The PDK used here is IHP SG13G2 with a modified .lib file: the timing, capacitance and power values were changed, while the .lef, .gds and wire RC files are unchanged. All results below are for the modified .lib, and differ from what the original PDK gives.

`config.mk`:
```
export PLATFORM = ihp-sg13g2
export DESIGN_NAME = load_scoreboard_ctrl
export DESIGN_NICKNAME = d
export VERILOG_FILES = /design/src/rtl/load_scoreboard_ctrl.sv
export SDC_FILE = /design/constraint.sdc
export NUM_CORES = 1
export LEC_CHECK = 0
export BUFFER_PORTS_ARGS = -buffer_cell sg13g2_buf_2
export CAP_MARGIN = 40
export CORE_ASPECT_RATIO = 1.4
export CORE_MARGIN = 17
export CORE_UTILIZATION = 52
export CTS_BUF_LIST = sg13g2_buf_8 sg13g2_buf_16
export CTS_CLUSTER_DIAMETER = 60
export CTS_CLUSTER_SIZE = 5
export DETAILED_ROUTE_END_ITERATION = 8
export LIB_FILES = /design/modified/sg13g2_stdcell_typ_1p20V_25C.lib
export PLACE_DENSITY = 0.71
export SYNTH_ARGS = -nofsm -noshare
export SYNTH_HDL_FRONTEND = slang
export SYNTH_SLANG_ARGS = --single-unit
```
`constraint.sdc`:
```
create_clock -name clk -period 4.37 [get_ports clk]
set_clock_uncertainty 0.1 [all_clocks]
set_input_delay 0.2185 -clock clk [delete_from_list [all_inputs] [get_ports clk]]
set_output_delay 0.2185 -clock clk [all_outputs]
set_load 0.01 [all_outputs]
```
`src/rtl/load_scoreboard_ctrl.sv`:
```
// Issue-stage scoreboard for outstanding variable-latency loads: stalls ID on
// RAW/WAW/capacity hazards and flags same-cycle load-return bypass.
module load_scoreboard_ctrl #(
   parameter int MAX_OUTSTANDING = 4,
   parameter int CNT_W           = 16
) (
   input  logic             clk,
   input  logic             rst_n,
   input  logic             id_valid,
   input  logic [4:0]       id_rs1,
   input  logic [4:0]       id_rs2,
   input  logic             id_uses_rs2,
   input  logic [4:0]       id_rd,
   input  logic             id_reg_we,
   input  logic             id_is_load,
   input  logic             id_flush,
   input  logic             ld_done,
   input  logic [4:0]       ld_rd,
   output logic             stall,
   output logic             issue,
   output logic             byp_rs1,
   output logic             byp_rs2,
   output logic             busy,
   output logic [3:0]       outstanding,
   output logic [CNT_W-1:0] stall_cycles,
   output logic             err_underflow
);

   localparam logic [3:0] MAX_CNT = 4'(MAX_OUTSTANDING);

   logic [31:1]      pending_bits_reg;
   logic [31:1]      pending_bits_next;
   logic [31:0]      pending;
   logic [3:0]       outstanding_reg;
   logic [3:0]       outstanding_next;
   logic [CNT_W-1:0] stall_cycles_reg;
   logic             err_underflow_reg;
   logic             err_underflow_next;

   logic ret_rs1, ret_rs2, ret_rd;
   logic pend_rs1, pend_rs2, pend_rd;
   logic raw1, raw2, waw, full;
   logic load_issue;

   // x0 can never be pending
   assign pending = {pending_bits_reg, 1'b0};

   assign pend_rs1 = (id_rs1 != 5'd0) && pending[id_rs1];
   assign pend_rs2 = (id_rs2 != 5'd0) && pending[id_rs2];
   assign pend_rd  = (id_rd  != 5'd0) && pending[id_rd];

   assign ret_rs1 = ld_done && (ld_rd == id_rs1) && (id_rs1 != 5'd0);
   assign ret_rs2 = ld_done && (ld_rd == id_rs2) && (id_rs2 != 5'd0);
   assign ret_rd  = ld_done && (ld_rd == id_rd)  && (id_rd  != 5'd0);

   assign raw1 = pend_rs1 && !ret_rs1;
   assign raw2 = id_uses_rs2 && pend_rs2 && !ret_rs2;
   assign waw  = id_reg_we && pend_rd && !ret_rd;
   // A returning load frees a slot in the same cycle, so capacity is not a hazard then
   assign full = id_is_load && (outstanding_reg == MAX_CNT) && !ld_done;

   assign stall   = id_valid && !id_flush && (raw1 || raw2 || waw || full);
   assign issue   = id_valid && !id_flush && !stall;
   assign byp_rs1 = id_valid && pend_rs1 && ret_rs1;
   assign byp_rs2 = id_valid && id_uses_rs2 && pend_rs2 && ret_rs2;

   assign load_issue = issue && id_is_load;

   genvar gi;
   generate
      for (gi = 1; gi < 32; gi++) begin : g_pending
         logic set_bit;
         logic clr_bit;
         assign set_bit = load_issue && (id_rd == 5'(gi));
         assign clr_bit = ld_done && (ld_rd == 5'(gi));
         // Set has priority so a reissued load to the same rd stays tracked
         assign pending_bits_next[gi] = set_bit || (pending_bits_reg[gi] && !clr_bit);
      end
   endgenerate

   always_comb begin
      outstanding_next   = outstanding_reg;
      err_underflow_next = err_underflow_reg;
      if (ld_done && (outstanding_reg == 4'd0)) begin
         err_underflow_next = 1'b1;
      end
      if (load_issue && !ld_done) begin
         outstanding_next = outstanding_reg + 4'd1;
      end else if (!load_issue && ld_done && (outstanding_reg != 4'd0)) begin
         outstanding_next = outstanding_reg - 4'd1;
      end
   end

   always_ff @(posedge clk or negedge rst_n) begin
      if (!rst_n) begin
         pending_bits_reg  <= '0;
         outstanding_reg   <= 4'd0;
         err_underflow_reg <= 1'b0;
         stall_cycles_reg  <= '0;
      end else begin
         pending_bits_reg  <= pending_bits_next;
         outstanding_reg   <= outstanding_next;
         err_underflow_reg <= err_underflow_next;
         if (stall && !(&stall_cycles_reg)) begin
            stall_cycles_reg <= stall_cycles_reg + CNT_W'(1);
         end
      end
   end

   assign outstanding   = outstanding_reg;
   assign busy          = (outstanding_reg != 4'd0);
   assign stall_cycles  = stall_cycles_reg;
   assign err_underflow = err_underflow_reg;

endmodule
```
`ihp-sg13g2_excerpts/config.mk`:
```
# From ihp-sg13g2/config.mk (excerpt)
# A value set with ?= is a default, which the design's own settings replace.
export DONT_USE_CELLS += \
sg13g2_lgcp_1 \
sg13g2_sighold \
sg13g2_slgcp_1 \
sg13g2_dfrbp_2
export IO_PLACER_V ?= Metal2
export IO_PLACER_H ?= Metal3
export MIN_ROUTING_LAYER    ?= Metal2
export MAX_ROUTING_LAYER    ?= Metal5
```
`ihp-sg13g2_excerpts/tech.lef`:
```
# From ihp-sg13g2/lef/sg13g2_tech.lef (excerpt)
LAYER Metal2
  TYPE ROUTING ;
  DIRECTION VERTICAL ;
  PITCH 0.48 ;
  WIDTH 0.20 ;
END Metal2
LAYER Metal3
  TYPE ROUTING ;
  DIRECTION HORIZONTAL ;
  PITCH 0.42 ;
  WIDTH 0.20 ;
END Metal3
LAYER Metal4
  TYPE ROUTING ;
  DIRECTION VERTICAL ;
  PITCH 0.48 ;
  WIDTH 0.20 ;
END Metal4
LAYER Metal5
  TYPE ROUTING ;
  DIRECTION HORIZONTAL ;
  PITCH 0.42 ;
  WIDTH 0.20 ;
END Metal5
# From ihp-sg13g2/lef/sg13g2_stdcell.lef (excerpt)
SITE CoreSite
  CLASS CORE ;
  SIZE 0.48 BY 3.78 ;
END CoreSite
```
`ihp-sg13g2_excerpts/setRC.tcl`:
```
# From ihp-sg13g2/setRC.tcl (excerpt)
# Resistance in kohm and capacitance in pF, per um of wire. Final timing uses extracted values instead.
set_layer_rc -layer Metal2 -resistance 2.53519E-03 -capacitance 1.69121E-04
set_layer_rc -layer Metal3 -resistance 1.54329E-03 -capacitance 1.82832E-04
set_layer_rc -layer Metal4 -resistance 6.31424E-04 -capacitance 1.66454E-04
set_layer_rc -layer Metal5 -resistance 6.84051E-04 -capacitance 8.57431E-05
set_wire_rc -signal -resistance 2.07259E-03 -capacitance 1.73072E-04
set_wire_rc -clock -resistance 2.48603E-03 -capacitance 1.44812E-04
```
`ihp-sg13g2_excerpts/modified/cells.lib`:
```
/* modified .lib (not the original values) */
/* Excerpt of the modified library that the flow read. It holds, for a selection of cell families,
   the type with the most instances after synthesis of run 1. It also covers part of the worst setup
   path after layout of run 1. Delay tables are given for some arcs of that path, cut to the rows
   and columns near its slews and loads. Of an arc's conditions, only those that set its delay on
   the path are kept. Further tables are examples, with their first few index points only.
   Everything else is left out. */
/* /design/modified/sg13g2_stdcell_typ_1p20V_25C.lib (modified) */
library (sg13g2_stdcell_typ_1p20V_25C) {
  delay_model : table_lookup;
  capacitive_load_unit (1,pf);
  leakage_power_unit : "1pW";
  time_unit : "1ns";
  voltage_unit : "1V";
  nom_voltage : 1.2;
  power_lut_template (POWER_7x7ds1) {
    variable_1 : input_transition_time;
    variable_2 : total_output_net_capacitance;
  }
  lu_table_template (TIMING_DELAY_7x7ds1) {
    variable_1 : input_net_transition;
    variable_2 : total_output_net_capacitance;
  }
  power_lut_template (passive_POWER_7x1ds1) {
    variable_1 : input_transition_time;
  }
  cell (sg13g2_a221oi_1) {
    area : 14.5152;
    cell_leakage_power : 151.542;
    pin (Y) {
      direction : "output";
      function : "!((A1*A2)+(B1*B2)+C1)";
      timing () {
        related_pin : "B1";
        timing_sense : negative_unate;
        timing_type : combinational;
        when : "(A1 * !A2 * B2 * !C1)";
        cell_rise (TIMING_DELAY_7x7ds1) {
          index_1 ("0.0966, 0.174");
          index_2 ("0.001, 0.0234, 0.039");
          values ( \
            "0.195368, 0.52152, 0.742563", \
            "0.226538, 0.563067, 0.784666" \
          );
        }
      }
    }
    pin (A1) {
      direction : "input";
      capacitance : 0.00278856;
    }
    pin (A2) {
      direction : "input";
      capacitance : 0.00282232;
    }
    pin (B1) {
      direction : "input";
      capacitance : 0.00274906;
    }
    pin (B2) {
      direction : "input";
      capacitance : 0.00283935;
    }
    pin (C1) {
      direction : "input";
      capacitance : 0.00268455;
    }
  }
  cell (sg13g2_and2_1) {
    area : 9.072;
    cell_leakage_power : 138.986;
    pin (X) {
      direction : "output";
      function : "(A*B)";
      timing () {
        related_pin : "A";
        timing_sense : positive_unate;
        timing_type : combinational;
        cell_rise (TIMING_DELAY_7x7ds1) {
          index_1 ("0.0186, 0.0966, 0.174");
          index_2 ("0.001, 0.0234");
          values ( \
            "0.0967943, 0.19722", \
            "0.143791, 0.245638", \
            "0.174632, 0.277685" \
          );
        }
      }
    }
    pin (A) {
      direction : "input";
      capacitance : 0.00213575;
    }
    pin (B) {
      direction : "input";
      capacitance : 0.00213034;
    }
  }
  cell (sg13g2_buf_1) {
    area : 7.2576;
    cell_leakage_power : 154.444;
    pin (X) {
      direction : "output";
      function : "A";
      timing () {
        related_pin : "A";
        timing_sense : positive_unate;
        timing_type : combinational;
        cell_rise (TIMING_DELAY_7x7ds1) {
          index_1 ("0.174, 0.3294");
          index_2 ("0.001, 0.0234, 0.039");
          values ( \
            "0.115205, 0.189565, 0.237921", \
            "0.147528, 0.225001, 0.273266" \
          );
        }
      }
    }
    pin (A) {
      direction : "input";
      capacitance : 0.00271607;
    }
  }
  cell (sg13g2_dfrbpq_1) {
    area : 48.9888;
    cell_leakage_power : 658.566;
    pin (Q) {
      direction : "output";
      function : "IQ";
      timing () {
        related_pin : "CLK";
        timing_sense : non_unate;
        timing_type : rising_edge;
        cell_fall (TIMING_DELAY_7x7ds1) {
          index_1 ("0.0186, 0.0966");
          index_2 ("0.0234, 0.039, 0.0648");
          values ( \
            "0.313677, 0.365596, 0.451288", \
            "0.370279, 0.422404, 0.508051" \
          );
        }
      }
    }
    pin (CLK) {
      direction : "input";
      capacitance : 0.00268659;
      internal_power () {
        rise_power (passive_POWER_7x1ds1) {
          index_1 ("0.0186, 0.0966");
          values ( \
            "0.0082851, 0.00799537" \
          );
        }
      }
    }
    pin (D) {
      direction : "input";
      capacitance : 0.00137703;
    }
    pin (RESET_B) {
      direction : "input";
      capacitance : 0.00493406;
    }
    ff (IQ,IQN) {
      clear : "RESET_B'";
      clocked_on : "CLK";
      next_state : "D";
    }
  }
  cell (sg13g2_inv_1) {
    area : 5.4432;
    cell_leakage_power : 68.6735;
    pin (Y) {
      direction : "output";
      function : "!(A)";
      timing () {
        related_pin : "A";
        timing_sense : negative_unate;
        timing_type : combinational;
        cell_rise (TIMING_DELAY_7x7ds1) {
          index_1 ("0.0186, 0.0966");
          index_2 ("0.001, 0.0234");
          values ( \
            "0.0292019, 0.120554", \
            "0.0565634, 0.180878" \
          );
        }
      }
    }
    pin (A) {
      direction : "input";
      capacitance : 0.00326889;
    }
  }
  cell (sg13g2_mux2_1) {
    area : 18.144;
    cell_leakage_power : 431.093;
    pin (X) {
      direction : "output";
      function : "(!S*A0)+(S*A1)";
      timing () {
        related_pin : "A0";
        timing_sense : positive_unate;
        timing_type : combinational;
        cell_rise (TIMING_DELAY_7x7ds1) {
          index_1 ("0.0186, 0.0966, 0.174");
          index_2 ("0.001, 0.0234");
          values ( \
            "0.0754296, 0.142855", \
            "0.109336, 0.177079", \
            "0.13241, 0.201005" \
          );
        }
      }
      internal_power () {
        related_pin : "S";
        rise_power (POWER_7x7ds1) {
          index_1 ("0.0186, 0.0966, 0.174");
          index_2 ("0.001, 0.0234, 0.039");
          values ( \
            "0.00780602, 0.00813334, 0.00815699", \
            "0.00772747, 0.00803819, 0.00808841", \
            "0.00770064, 0.00795047, 0.00800344" \
          );
        }
      }
    }
    pin (A0) {
      direction : "input";
      capacitance : 0.00272494;
    }
    pin (A1) {
      direction : "input";
      capacitance : 0.00282692;
    }
    pin (S) {
      direction : "input";
      capacitance : 0.0049493;
    }
  }
  cell (sg13g2_nand2_1) {
    area : 7.2576;
    cell_leakage_power : 125.931;
    pin (Y) {
      direction : "output";
      function : "!(A*B)";
    }
    pin (A) {
      direction : "input";
      capacitance : 0.00331882;
    }
    pin (B) {
      direction : "input";
      capacitance : 0.00342484;
    }
  }
  cell (sg13g2_nand4_1) {
    area : 10.8864;
    pin (Y) {
      direction : "output";
      function : "!(A*B*C*D)";
      timing () {
        related_pin : "B";
        timing_sense : negative_unate;
        timing_type : combinational;
        cell_fall (TIMING_DELAY_7x7ds1) {
          index_1 ("0.0186, 0.0966, 0.174");
          index_2 ("0.001, 0.0234");
          values ( \
            "0.112533, 0.393733", \
            "0.153425, 0.444336", \
            "0.182547, 0.49232" \
          );
        }
      }
    }
    pin (A) {
      direction : "input";
      capacitance : 0.00330168;
    }
    pin (B) {
      direction : "input";
      capacitance : 0.00346189;
    }
    pin (C) {
      direction : "input";
      capacitance : 0.00348343;
    }
    pin (D) {
      direction : "input";
      capacitance : 0.00344924;
    }
  }
  cell (sg13g2_nor2_1) {
    area : 7.2576;
    cell_leakage_power : 144.287;
    pin (Y) {
      direction : "output";
      function : "!(A+B)";
      timing () {
        related_pin : "A";
        timing_sense : negative_unate;
        timing_type : combinational;
        cell_rise (TIMING_DELAY_7x7ds1) {
          index_1 ("0.0186, 0.0966, 0.174, 0.3294");
          index_2 ("0.001, 0.0234");
          values ( \
            "0.0729893, 0.300876", \
            "0.114162, 0.35503", \
            "0.136534, 0.402281", \
            "0.163916, 0.485397" \
          );
        }
      }
    }
    pin (A) {
      direction : "input";
      capacitance : 0.00319271;
    }
    pin (B) {
      direction : "input";
      capacitance : 0.00306501;
    }
  }
  cell (sg13g2_nor3_2) {
    area : 16.3296;
    pin (Y) {
      direction : "output";
      function : "!(A+B+C)";
      timing () {
        related_pin : "C";
        timing_sense : negative_unate;
        timing_type : combinational;
        cell_fall (TIMING_DELAY_7x7ds1) {
          index_1 ("0.3294, 0.6408");
          index_2 ("0.001, 0.0468");
          values ( \
            "0.117831, 0.362172", \
            "0.146207, 0.493723" \
          );
        }
      }
    }
    pin (A) {
      direction : "input";
      capacitance : 0.00604767;
    }
    pin (B) {
      direction : "input";
      capacitance : 0.00603939;
    }
    pin (C) {
      direction : "input";
      capacitance : 0.00585044;
    }
  }
  cell (sg13g2_o21ai_1) {
    area : 9.072;
    cell_leakage_power : 124.107;
    pin (Y) {
      direction : "output";
      function : "!((A1+A2)*B1)";
      timing () {
        related_pin : "A1";
        timing_sense : negative_unate;
        timing_type : combinational;
        cell_rise (TIMING_DELAY_7x7ds1) {
          index_1 ("0.0186, 0.0966");
          index_2 ("0.001, 0.0234, 0.039");
          values ( \
            "0.0634994, 0.212446, 0.314435", \
            "0.0905809, 0.24323, 0.345488" \
          );
        }
      }
      internal_power () {
        related_pin : "B1";
        rise_power (POWER_7x7ds1) {
          index_1 ("0.0186, 0.0966");
          index_2 ("0.001, 0.0234");
          values ( \
            "0.00155353, 0.00202463", \
            "0.00141284, 0.00180812" \
          );
        }
      }
    }
    pin (A1) {
      direction : "input";
      capacitance : 0.00394471;
    }
    pin (A2) {
      direction : "input";
      capacitance : 0.0039085;
    }
    pin (B1) {
      direction : "input";
      capacitance : 0.00375527;
    }
  }
  cell (sg13g2_or2_1) {
    area : 9.072;
    cell_leakage_power : 124.087;
    pin (X) {
      direction : "output";
      function : "(A+B)";
      timing () {
        related_pin : "A";
        timing_sense : positive_unate;
        timing_type : combinational;
        cell_rise (TIMING_DELAY_7x7ds1) {
          index_1 ("0.0186, 0.0966");
          index_2 ("0.001, 0.0234, 0.039");
          values ( \
            "0.0873684, 0.189629, 0.25695", \
            "0.144972, 0.248043, 0.315447" \
          );
        }
      }
    }
    pin (A) {
      direction : "input";
      capacitance : 0.00222187;
    }
    pin (B) {
      direction : "input";
      capacitance : 0.00206741;
    }
  }
  cell (sg13g2_xnor2_1) {
    area : 14.5152;
    cell_leakage_power : 264.883;
    pin (Y) {
      direction : "output";
      function : "!(A^B)";
      timing () {
        related_pin : "B";
        timing_sense : positive_unate;
        timing_type : combinational;
        when : "A";
        cell_fall (TIMING_DELAY_7x7ds1) {
          index_1 ("0.0966, 0.174, 0.3294");
          index_2 ("0.001, 0.0234");
          values ( \
            "0.191283, 0.363623", \
            "0.229536, 0.404005", \
            "0.284381, 0.463706" \
          );
        }
      }
    }
    pin (A) {
      direction : "input";
      capacitance : 0.00550935;
    }
    pin (B) {
      direction : "input";
      capacitance : 0.00498654;
    }
  }
}
```
The following results are with the modified .lib, not the original.
## Word level (Yosys, flattened, before mapping)

Cells that the tools add are included.

| word-level totals | value |
|---|---|
| register bits after elaboration | 52 |
| bits in latches | 0 |
| RAM bits | 0 |
| memory bits (read-only) | 0 |
| bits of input ports | 28 |
| logic and storage cells | 287 |
| memories | 0 |

| cells by class | value |
|---|---|
| $add $sub $neg | 3 |
| multipliers | 0 |
| div/mod/pow operators | 0 |
| $lt $le $gt $ge | 3 |
| eq/ne operators | 66 |
| shift-type cells | 0 |
| mux-type cells | 8 |
| bitwise logic cells | 0 |
| reduce and logical (&&, ||, !) cells | 203 |

Operators with widths:

| cell | number |
|---|---|
| 5-bit == test, second input constant | 32 |
| 1-bit logical AND | 123 |
| 5-bit by 4-bit == test with 1-bit output, second input constant | 16 |
| 5-bit by 3-bit == test with 1-bit output, second input constant | 8 |
| 1-bit logical NOT | 39 |
| 1-bit logical OR | 34 |
| 5-bit by 2-bit == test with 1-bit output, second input constant | 4 |
| 5-bit by 6-bit less-than comparator with 1-bit output, second input constant | 3 |
| 16-bit by 1-bit adder with 16-bit output, second input constant | 1 |
| 16-bit AND reduction | 1 |
| 1-bit binary-select mux with 5-bit select | 3 |
| 5-bit == test | 3 |
| 5-bit nonzero test | 3 |
| 5-bit by 1-bit == test with 1-bit output, second input constant | 2 |
| 4-bit two-way mux | 2 |
| 4-bit by 1-bit adder with 4-bit output, second input constant | 1 |
| 4-bit by 3-bit == test with 1-bit output, second input constant | 1 |
| 4-bit logical NOT | 1 |
| 4-bit nonzero test | 1 |
| 4-bit by 1-bit subtractor with 4-bit output, second input constant | 1 |
| 1-bit two-way mux | 3 |
| 2-bit nonzero test | 1 |

## Logic depth before layout (Yosys ltp)

Gate-level depths: netlist of run 1.

| logic depth | value |
|---|---|
| depth in word-level cells | 17 |
| depth in mapped cells | 12 |
| mapped depth without buffers | 9 |

## Worst setup path after synthesis of run 1

Ideal clock, no wire load.

| path | value |
|---|---|
| kind | reg2reg |
| from | register outstanding_reg[2] (netlist: outstanding[2]) |
| to | register stall_cycles_reg[8] (netlist: stall_cycles[8]) |
| setup time | 0.206 ns |
| arrival time | 2.386 ns |
| data required time | 4.064 ns |
| path slack | 1.678 ns |
| stages on the path, launching flop included | 11 |
| period minus slack after synthesis | 2.692 ns |
| cells stage by stage | dfrbpq_1 buf_16 nor2b_2 nand4_1 inv_1 nor3_1 a221oi_1 nor3_2 nor2_2 nand4_1 xnor2_1 |

| on the way | value |
|---|---|
| word-level cells in the longest chain between the ends | 6 |

RTL lines:

| what | RTL line | source |
|---|---|---|
| from (decl) | 34 | `logic [3:0] outstanding_reg;` |
| from (signal assigned) | 102 | `outstanding_reg <= outstanding_next;` |
| 4-bit by 3-bit == test with 1-bit output | 60 | `assign full = id_is_load && (outstanding_reg == MAX_CNT) && !ld_done;` |
| 1-bit logical AND (2 in a row) | 60 |  |
| 1-bit logical OR | 62 | `assign stall = id_valid && !id_flush && (raw1 \|\| raw2 \|\| waw \|\| full);` |
| 1-bit logical AND | 62 |  |
| 1-bit logical AND | 104 | `if (stall && !(&stall_cycles_reg)) begin` |
| to (signal assigned) | 105 | `stall_cycles_reg <= stall_cycles_reg + CNT_W'(1);` |
| to (decl) | 36 | `logic [CNT_W-1:0] stall_cycles_reg;` |

No other way between the ends.
A chain may end at the register's enable or synchronous reset.

## Final worst setup path of run 1

| path | value |
|---|---|
| from | register outstanding_reg[0] (netlist: outstanding[0]) |
| to | register stall_cycles_reg[12] (netlist: stall_cycles[12]) |

Same word-level chain as after synthesis.

## The excerpt's cells in the synthesized netlist of run 1

Instances and area:

| cell type | number | total area (µm²) |
|---|---|---|
| o21ai_1 | 74 | 671.3 |
| dfrbpq_1 | 52 | 2,547.4 |
| mux2_1 | 29 | 526.2 |
| nand2_1 | 29 | 210.5 |
| xnor2_1 | 19 | 275.8 |
| nor2_1 | 15 | 108.9 |
| buf_1 | 13 | 94.3 |
| and2_1 | 12 | 108.9 |
| nand4_1 | 10 | 108.9 |
| inv_1 | 9 | 49.0 |
| or2_1 | 7 | 63.5 |
| a221oi_1 | 4 | 58.1 |
| nor3_2 | 1 | 16.3 |
| types not in the excerpt (23) | 132 | 1,939.5 |
| all cells | 406 | 6,778.5 |

## Cell delays on the worst setup path of the routed design of run 1

With extracted wires. A load is pins plus wire; the timer also models wire resistance, so a delay can differ from the table's value at that load.

| start of the path | value |
|---|---|
| kind | reg2reg |
| clock arrival at the launching flip-flop | 0.2125 ns |

Arcs:

| cell type | pins | edge in and out | input wire delay (ns) | input transition (ns) | output load (pF) | cell delay (ns) |
|---|---|---|---|---|---|---|
| dfrbpq_1 | CLK->Q | rise->fall | 0.0000 | 0.0359 | 0.0285 | 0.3430 |
| nor2_1 | A->Y | fall->rise | 0.0001 | 0.1393 | 0.0111 | 0.2414 |
| nand4_1 | C->Y | rise->fall | 0.0001 | 0.2100 | 0.0139 | 0.3814 |
| nand4_1 | B->Y | fall->rise | 0.0002 | 0.3039 | 0.0035 | 0.1692 |
| a21oi_1 | B1->Y | rise->fall | 0.0000 | 0.1346 | 0.0050 | 0.1044 |
| a221oi_1 | B1->Y | fall->rise | 0.0001 | 0.1189 | 0.0122 | 0.3688 |
| nor3_2 | C->Y | rise->fall | 0.0002 | 0.3557 | 0.0120 | 0.1812 |
| nor2_2 | B->Y | fall->rise | 0.0001 | 0.1376 | 0.0333 | 0.3113 |
| buf_1 | A->X | rise->rise | 0.0010 | 0.2819 | 0.0340 | 0.2464 |
| nand4_1 | B->Y | rise->fall | 0.0008 | 0.1610 | 0.0062 | 0.2485 |
| xnor2_1 | B->Y | fall->fall | 0.0001 | 0.1825 | 0.0025 | 0.2445 |

| end of the path | value |
|---|---|
| arrival time | 3.0554 ns |
| data required time | 4.2804 ns |
| path slack | 1.2250 ns |

The following results are with the modified .lib, not the original.
==> results of run 1 <==
==> placed cells by master, fill, tap and decap left out <==
cell and instances:
o21ai_1 74, buf_2 53, dfrbpq_1 52, buf_1 30, nand2_1 29, mux2_1 29, xnor2_1 19, nand3_1 16
nor2_1 15, nor3_1 13, mux4_1 13, inv_1 13, and2_1 12, nor2b_1 12, nand4_1 10, buf_8 9
nand2b_1 8, nor4_1 8, xor2_1 7, or2_1 7, a21oi_1 4, and4_1 4, a221oi_1 4, nor2b_2 4
nand3b_1 4, a21o_1 3, nor4_2 2, a22oi_1 2, nor2_2 2, nand2b_2 1, nor3_2 1, or4_1 1
or3_1 1, and3_1 1
==> worst max-delay path, stage by stage (launching register included) <==
cell	delay [ps]
dfrbpq_1	340
nor2_1	240
nand4_1	380
nand4_1	170
a21oi_1	100
a221oi_1	370
nor3_2	180
nor2_2	310
buf_1	250
nand4_1	250
xnor2_1	240
==> through the flow <==
step	std cells	cell area, sq um
2_1_floorplan	406	6780
3_3_place_gp	450	6950
3_5_place_dp	450	6950
4_1_cts	463	7180
5_1_grt	463	7180
6_report	463	7180
==> layer usage <==
layer,vias to the layer above,global-route usage,part of all wire
Metal3,166,0.125,0.41
Metal5,-,0,0.0022
Metal2,1500,0.238,0.49
Metal4,6,0.0145,0.096
Metal1,1607,-,-
==> final timing paths <==
path                                        end  slack, ps  cells past startpoint
max                            stall_cycles[12]       1220                     10
max in group asynchronous         err_underflow       2840                      5
min                            stall_cycles[14]        160                      1
min reg2reg                pending_bits_reg[27]        350                      2
min in group clk           pending_bits_reg[27]        350                      2
max reg2reg                    stall_cycles[12]       1220                     10
==> power by group <==
group	internal [W]	switching [W]
Sequential	0.000544	0.0000422
Clock	0.000147	0.000122
Combinational	0.000104	0.000131
Total	0.000795	0.000295
==> final cells by class <==
cell class	count	area (sq um)	area share
Clock buffer	9	212	0.0296
Clock inverter	4	21.8	0.00303
Inverter	9	49.0	0.00682
Multi-Input combinational cell	306	3650	0.509
Sequential cell	52	2550	0.355
Timing Repair Buffer	83	699	0.0973
==> cells by family after synthesis <==
group | share of synthesized area
muxes | 0.151
buffers and inverters | 0.0854
and+or+nand+nor | 0.211
DFF | 0.376
xor gates and xnor gates | 0.0557
AOI/OAI and AO/OA | 0.122
==> key figures, run 1 <==
Outcome
  – Status: finished clean

Cells and area
  – Antenna Cells: 0
  – Final core occ: 0.565
  – Nets: between 400 and 500
  – Max reg flops: 31
  – Syn-to-layout area delta: 5.94%
  – Fill cell count: about 720
  – Share of layout cells above drive strength 1: 0.156

Placement
  – DPL Wire Length: 11,200 um
  – Gp weighted congestion: 0.557
  – Port Buf Inserts: 53
  – Post-Place Worst Slack: 1080 ps

Detailed routing
  – Drt initial violations: approximately 160
  – DRC errors left: 0
  – Wire length on Metal3: 5720 um
  – First-pass DRT Iterations: 5
  – Via/cell ratio: 7.08
  – WL/cell: around 30 um
  – Vias: ~3,300
  – Final antenna-violating net count: 0
  – Metal4 Routed Length: approximately 1300 um
  – Routed wire length: about 14,000 um
  – WL Metal2: about 7000 um

Timing
  – FMAX: around 320 MHz
  – Final setup fails: 0
  – Unrepaired setup endpoints after global routing: false
  – Relative slew slack: 0.804
  – Pins Over Slew Limit: 0
  – Max-fanout violation count: 0
  – Post-route setup TNS: 0 ps
  – Final Hold Violating Endpoints: 0
  – Actual slew at the worst max-slew pin: 490 ps
  – Final min period: 3150 ps
  – Hold slack: between 150 and 200 ps
  – Setup ws final: roughly 1200 ps
  – Period utilization: 0.720

Floorplan
  – Initial Util: 0.534
  – Chip Width: about 130 um
  – Tap Cells: 0
  – Core area: ~0.013 sq mm
  – Die Y: 169 um
  – DIE AREA: between 0.02 and 0.025 sq mm
  – I/O pins: 54
  – Row count: 35

Setup path
  – Crit. Startpoint: outstanding[0]
  – Worst Setup Path Type: flop to flop
  – Peak fanout along the critical path: 7
  – RR Startpoint: outstanding[0]
  – Arrival time worst endpoint: 3060 ps
  – Setup crit end kind: flop
  – Startpoint types: flop
  – Worst path required time: 4280 ps

Run
  – MaxCap Viol Count: 0

CTS
  – Max Root-Sink Buffers: 2
  – CTS Sinks: 52
  – Post-CTS sizing: 0
  – CTS tree: built
  – Hold Buf Count CTS: 0
  – Post-CTS Setup Inserts: 0
  – H-Tree Depth: 3
  – Root Buffer Master: buf_8
  – Worst-Skew Late Latency: about 210 ps
  – Clock-pin slew on the worst setup and hold paths: roughly 40 ps
  – Total CTS buffers: 9

Synth
  – Synth Warn #: 1
  – Dominant synthesized flop cell: dfrbpq_1
  – Syn_area_per_cell: 16.7 sq um
  – Top cells by count, synth: 74 x o21ai_1, 52 x dfrbpq_1, 29 x mux2_1, 29 x nand2_1, 19 x xnor2_1
  – Yosys top cell area share: 0.376
  – Synth area leader: dfrbpq_1
  – Synth area leaders: dfrbpq_1 38%, o21ai_1 9.9%, mux2_1 7.8%, mux4_1 7.3%, xnor2_1 4.1%
  – Synth Cell Area: approximately 0.0068 sq mm
  – Mapped Nets: ~430
  – Yosys cell types: 36
  – Flops & latches, synth: 52
  – Synth Instances: ~410
  – Most common cell in the synthesized netlist: o21ai_1
  – Seq/Total Area, Yosys: 0.376

GRT
  – Largest net degree at the start of global routing: 9
  – Remaining Overflow, GRT: 0
  – Vias in the first global route: between 3,000 and 4,000
  – GR Util All Layers: 0.0899
  – Initial antenna violation count: 0
  – Global-route wire length before repair: 22,000 um

Power and ir drop
  – Worst IR Drop VDD: 2.49 mV
  – Leakage: between 400 and 500 nW
  – Final Power: 0.00109 W
  – Pwr/cell area: between 150 and 200 mW/mm^2

Worst hold path
  – Hold crit path type: primary input to asynchronous set/reset pin
No activity file was read; power rests on OpenSTA's default activity.
==> run 2: changes to the inputs <==
- PLACE_DENSITY: 0.71 -> 0.74
- clock period: 4.37 -> 2.67 ns (I/O delays scaled with it)
The following results are with the modified .lib, not the original.
==> key figures, run 2 (same netlist as run 1, synthesis figures left out) <==
Outcome
  – Status: finished with violations
  – Violated checks: setup timing

Timing
  – Final setup fails: 44 (+44)
  – Setup ws final: -204 ps (-1430 ps)
  – Actual slew at the worst max-slew pin: 376 ps (-115 ps)
  – Max-fanout violation count: 0 (unchanged)
  – FMAX: 348 MHz (+9.4%)
  – Unrepaired setup endpoints after global routing: true
  – Pins Over Slew Limit: 0 (unchanged)
  – Final min period: 2870 ps (-271 ps)
  – Period utilization: 1.08 (+0.357)
  – Relative slew slack: 0.850 (+0.0457)
  – Hold slack: 149 ps (-14.0 ps)
  – Final Hold Violating Endpoints: 0 (unchanged)

Power and ir drop
  – Final Power: 0.00189 W (+73%)
  – NetSw: 0.000528 W (+79%)
  – Internal power: 0.00136 W (+71%)
  – Leakage: 400 nW (-12%)
  – Pwr/cell area: 229 mW/mm^2 (+51%)
  – Worst IR Drop VDD: 2.89 mV (+16%)
  – Sequential share of power: 0.496 (-0.041)
  – Combinational power share: 0.267 (+0.051)
  – Clock power frac: 0.237 (-0.010)
  – Switching Fraction: 0.280 (+0.00879)

GRT
  – Remaining Overflow, GRT: 0 (unchanged)
  – Global-route wire length before repair: 25,100 um (+14%)
  – Largest net degree at the start of global routing: 9 (unchanged)
  – Initial antenna violation count: 0 (unchanged)
  – GR Util All Layers: 0.103 (+0.0128)
  – Vias in the first global route: 3,623 (+9.7%)

CTS
  – H-Tree Depth: 3 (unchanged)
  – Clock-pin slew on the worst setup and hold paths: 30 ps (about the same)
  – CTS tree: built
  – CTS Sinks: 52 (unchanged)
  – Worst-Skew Late Latency: 210 ps (about the same)
  – Total CTS buffers: 9 (unchanged)
  – Root Buffer Master: buf_8
  – Max Root-Sink Buffers: 2 (unchanged)
  – Hold Buf Count CTS: 0 (unchanged)

Worst hold path
  – Hold crit path type: primary input to asynchronous set/reset pin

Floorplan
  – I/O pins: 54 (unchanged)
  – Tap Cells: 0 (unchanged)
  – Core area: 0.0127 sq mm (unchanged)
  – Chip Width: 130 um (unchanged)
  – Die Y: 169 um (unchanged)
  – DIE AREA: 0.0221 sq mm (unchanged)
  – Initial Util: 0.534 (unchanged)
  – Row count: 35 (unchanged)

Setup path
  – CP peak stage delay: 280 ps (-100 ps)
  – Arrival time worst endpoint: 2800 ps (-260 ps)
  – Setup crit end kind: flop
  – CP Buf/Inv Count: 6 (+5)
  – Max stage delay cell, worst path: dfrbpq_2
  – Worst path required time: 2600 ps (-1680 ps)
  – Worst Setup Path Type: flop to flop
  – CP Cell Sequence: nor2b_2 -> nand4_1 -> buf_2 -> nand4_1 -> a21oi_1 -> a221oi_1 -> buf_2 -> nor3_2 -> buf_1 -> nor2_2 -> buf_2 -> buf_1 -> buf_8 -> nand3_1 -> mux2_1
  – Startpoint types: flop
  – CP top delay family: simple AND/OR/NAND/NOR gates
  – CP dominant cell by count: buf_2
  – Peak fanout along the critical path: 4 (-3)

Detailed routing
  – WL/cell: 28.5 um (-5.3%)
  – First-pass DRT Iterations: 5 (unchanged)
  – Final antenna-violating net count: 0 (unchanged)
  – Via/cell ratio: 6.61 (-6.7%)
  – DRC errors left: 0 (unchanged)
  – Routed wire length: 16,200 um (+16%)
  – Vias: 3,759 (+15%)
  – Drt initial violations: 347 (+110%)

Cells and area
  – Nets: 592 (+21%)
  – Fill cell count: 663 (-7.5%)
  – Commonest non-fill, non-tap cell in the layout: buf_1
  – Share of layout cells above drive strength 1: 0.232 (+0.0765)
  – Register Area: 0.00257 sq mm (+0.93%)
  – Max reg flops: 31 (unchanged)
  – Most frequent cells in the layout: 105 x buf_1, 74 x o21ai_1, 69 x buf_2
  – Syn-to-layout area delta: 21.7%
  – Multi-input logic area: 0.00375 sq mm (+2.7%)
  – Antenna Cells: 0 (unchanged)

Placement
  – Port Buf Inserts: 53 (unchanged)
  – DPL Wire Length: 12,800 um (+15%)
  – Gp weighted congestion: 0.523 (-6.1%)

Run
  – MaxCap Viol Count: 0 (unchanged)
## run 2: cell count changes in the layout (fill, tap and decap cells not counted), moves of 5 or more
cell	delta
buf_1	+75
buf_2	+16
buf_4	+5
buf_8	+7
dfrbpq_1	-13
dfrbpq_2	+13
nand2_1	-6
nand2_2	+6
nor3_1	-5
nor3_2	+5
## run 2: path summary, 6_finish.rpt
kind | cells past startpoint | endpoint | start | slack, ps
max in group asynchronous | 3 | outstanding[2] | rst_n | 1660
hold reg to reg | 1 | err_underflow | err_underflow | 360
hold / removal | 1 | pending_bits_reg[28] | rst_n | 150
min in group clk | 4 | pending_bits_reg[13] | id_is_load | 280
setup reg to reg | 15 | stall_cycles[14] | outstanding[2] | -200
setup / recovery | 15 | stall_cycles[14] | outstanding[2] | -200
## run 2: area by class of cell
class                           count  share of cell area
Clock buffer                        9              0.0257
Clock inverter                      7             0.00462
Inverter                            9             0.00616
Sequential cell                    52               0.312
Timing Repair Buffer              186               0.197
Multi-Input combinational cell    306               0.455
## run 2: timing repair
| item | in CTS | in global routing |
|---|---|---|
| endpoints found under the setup margin | 53 | 53 |
| pin swaps | 43 | 16 |
| gates resized for setup | 25 | 18 |
| setup buffers | 17 | 6 |
| hold endpoints to repair | 0 | 0 |
## run 2: worst reg2reg max path: cells and delay by family, from the launching register on
family / cells / stage delay [ps]
flip-flops: 1 / 280
multiplexers: 1 / 180
buffers and inverters: 6 / 800
AO/OA/AOI/OAI: 2 / 320
AND/OR/NAND/NOR: 6 / 1010
## run 2: metrics by stage
stage / area (sq um) / setup TNS [ps] / setup WS, ps / cells / utilization
after floorplan: 6780 / 0 / 67.2 / 406 / -
after global placement: 7660 / -4390 / -192 / 532 / 0.603
after detailed placement: 7660 / -10470 / -331 / 532 / 0.603
after CTS: 8140 / -3680 / -185 / 564 / 0.641
after global routing: 8250 / -11060 / -368 / 569 / 0.649
final: 8250 / -3310 / -204 / 569 / 0.649
## run 2: routing by layer
metal,up-vias,GRT usage,wire length [um]
Metal1,1824,-,-
Metal5,-,0,0
Metal3,189,0.125,5690
Metal2,1746,0.299,9080
Metal4,0,0.0143,1470
## run 2: power groups by stage
stage,clock [W],combinational [W],sequential (W)
3_3_place_gp,0,0.000461,0.000943
3_5_place_dp,0,0.000474,0.000944
2_1_floorplan,0,0.000295,0.000959
5_1_grt,0.000487,0.000555,0.000943
4_1_cts,0.000456,0.000495,0.000936
6_report,0.000448,0.000504,0.000936
==> run 3: changes to the inputs <==
- CAP_MARGIN: 40 -> unset
- MAX_ROUTING_LAYER: unset -> Metal4
The following results are with the modified .lib, not the original.
==> key figures, run 3 (same netlist as run 1, synthesis figures left out) <==
Outcome
  – Status: finished with violations
  – Violated checks: setup timing

Setup path
  – Arrival time worst endpoint: 2810 ps (about the same)
  – Startpoint types: flop
  – Setup crit end kind: flop
  – Worst-case reg-to-reg path depth: 15 (unchanged)
  – Worst Setup Path Type: flop to flop
  – Peak fanout along the critical path: 4 (unchanged)
  – Worst path required time: 2600 ps (about the same)

CTS
  – CTS tree: built
  – Max Root-Sink Buffers: 2 (unchanged)
  – Worst-Skew Late Latency: 220 ps (about the same)
  – Total CTS buffers: 9 (unchanged)
  – Clock-pin slew on the worst setup and hold paths: 30 ps (about the same)
  – Hold Buf Count CTS: 0 (unchanged)
  – Root Buffer Master: buf_8
  – CTS Sinks: 52 (unchanged)
  – H-Tree Depth: 3 (unchanged)

Placement
  – Gp weighted congestion: 0.647 (+24%)
  – DPL Wire Length: 12,800 um (unchanged)
  – Port Buf Inserts: 53 (unchanged)

Timing
  – Final setup fails: 39 (-11%)
  – Unrepaired setup endpoints after global routing: true
  – Period utilization: 1.08 (about the same)
  – Hold slack: 146 ps (-3.46 ps)
  – FMAX: 348 MHz (about the same)
  – Final Hold Violating Endpoints: 0 (unchanged)
  – Max-fanout violation count: 0 (unchanged)
  – Final min period: 2870 ps (-2.10 ps)
  – Relative slew slack: 0.856 (+0.00551)
  – Setup ws final: -202 ps (+2.10 ps)
  – Pins Over Slew Limit: 0 (unchanged)
  – Actual slew at the worst max-slew pin: 362 ps (-13.8 ps)
  – Post-route setup TNS: -2940 ps (+361 ps)

GRT
  – Largest net degree at the start of global routing: 9 (unchanged)
  – Global-route wire length before repair: 25,200 um (+0.52%)
  – Initial antenna violation count: 0 (unchanged)
  – Vias in the first global route: 3,642 (+0.52%)
  – Remaining Overflow, GRT: 0 (unchanged)
  – GR Util All Layers: 0.144 (+0.0412)

Power and ir drop
  – Pwr/cell area: 229 mW/mm^2 (+0.23%)
  – Internal power: 0.00136 W (about the same)
  – NetSw: 0.000533 W (+0.84%)
  – Leakage: 400 nW (about the same)
  – Switching Fraction: 0.281 (+0.00176)
  – Sequential share of power: 0.495 (about the same)
  – Combinational power share: 0.266 (about the same)
  – Final Power: 0.00189 W (+0.21%)
  – Clock power frac: 0.239 (+0.002)
  – Worst IR Drop VDD: 2.89 mV (+0.20%)

Detailed routing
  – Vias: 3,716 (-1.1%)
  – Routed wire length: 16,300 um (+0.18%)
  – Via/cell ratio: 6.53 (-1.1%)
  – Final antenna-violating net count: 0 (unchanged)
  – DRC errors left: 0 (unchanged)
  – Drt initial violations: 333 (-4.0%)
  – First-pass DRT Iterations: 4 (-1)
  – WL/cell: 28.6 um (+0.18%)

Floorplan
  – Row count: 35 (unchanged)
  – DIE AREA: 0.0221 sq mm (unchanged)
  – Die Y: 169 um (unchanged)
  – Initial Util: 0.534 (unchanged)
  – Tap Cells: 0 (unchanged)
  – Core area: 0.0127 sq mm (unchanged)
  – Chip Width: 130 um (unchanged)
  – I/O pins: 54 (unchanged)

Cells and area
  – Nets: 592 (unchanged)
  – Antenna Cells: 0 (unchanged)
  – Max reg flops: 31 (unchanged)
  – Commonest non-fill, non-tap cell in the layout: buf_1
  – Most frequent cells in the layout: 106 x buf_1, 74 x o21ai_1, 68 x buf_2
  – Share of layout cells above drive strength 1: 0.230 (-0.00176)
  – Final core occ: 0.649 (about the same)
  – Syn-to-layout area delta: 21.7% (about the same)

Worst hold path
  – Hold crit path type: primary input to asynchronous set/reset pin

Run
  – MaxCap Viol Count: 0 (unchanged)
-- run 3: path summary, 6_finish.rpt --
kind | slack (ps) | start | endpoint
max | -200 | outstanding[2] | stall_cycles[14]
min | 150 | rst_n | pending_bits_reg[24]
max reg2reg | -200 | outstanding[2] | stall_cycles[14]
min reg2reg | 360 | err_underflow | err_underflow
max in group asynchronous | 1660 | rst_n | outstanding[2]
min in group clk | 280 | id_is_load | pending_bits_reg[13]
-- run 3: per-layer routing --
metal,GRT usage,vias to the layer above,wire length (um)
Metal5,-,-,0
Metal4,0.0143,0,1380
Metal3,0.124,189,5670
Metal2,0.300,1697,9210
Metal1,-,1830,-
-- run 3: what timing repair did --
item | 4_1_cts | 5_1_grt
pin swaps | 43 | 16
resized for setup | 25 | 17
gates cloned | 0 | 0
setup buffers | 17 | 6
endpoints found under the setup margin | 53 | 53
-- run 3: metrics by stage --
step                      std cells  area (sq um)  worst slack, ps
after global placement          532          7660             -192
after global routing            569          8250             -368
after floorplan                 406          6780             67.2
final                           569          8250             -202
after CTS                       564          8140             -185
after detailed placement        532          7660             -331
-- run 3: power by group through the flow --
stage               clock [W]  sequential, W  combinational (W)
floorplan                   0       0.000959           0.000295
global placement            0       0.000943           0.000461
detailed placement          0       0.000944           0.000474
CTS                  0.000456       0.000936           0.000495
global route         0.000487       0.000943           0.000554
finish               0.000453       0.000936           0.000503
-- run 3: layout make-up --
cell class                      instances  area (sq um)
Fill cell                             664          4450
Inverter                                9          50.8
Timing Repair Buffer                  186          1620
Clock buffer                            9           212
Sequential cell                        52          2570
Multi-Input combinational cell        306          3750
Clock inverter                          7          38.1
-- run 3: worst max-delay path, cell delays in order (launching register included) --
cell and delay, ps:
dfrbpq_2 280, nor2b_2 230, nand4_1 260, buf_1 160, nand4_1 100, a21oi_1 90, a221oi_1 230, buf_2 160
nor3_2 80, buf_1 100, nor2_2 160, buf_2 170, buf_1 110, buf_8 100, nand3_1 180, mux2_1 180
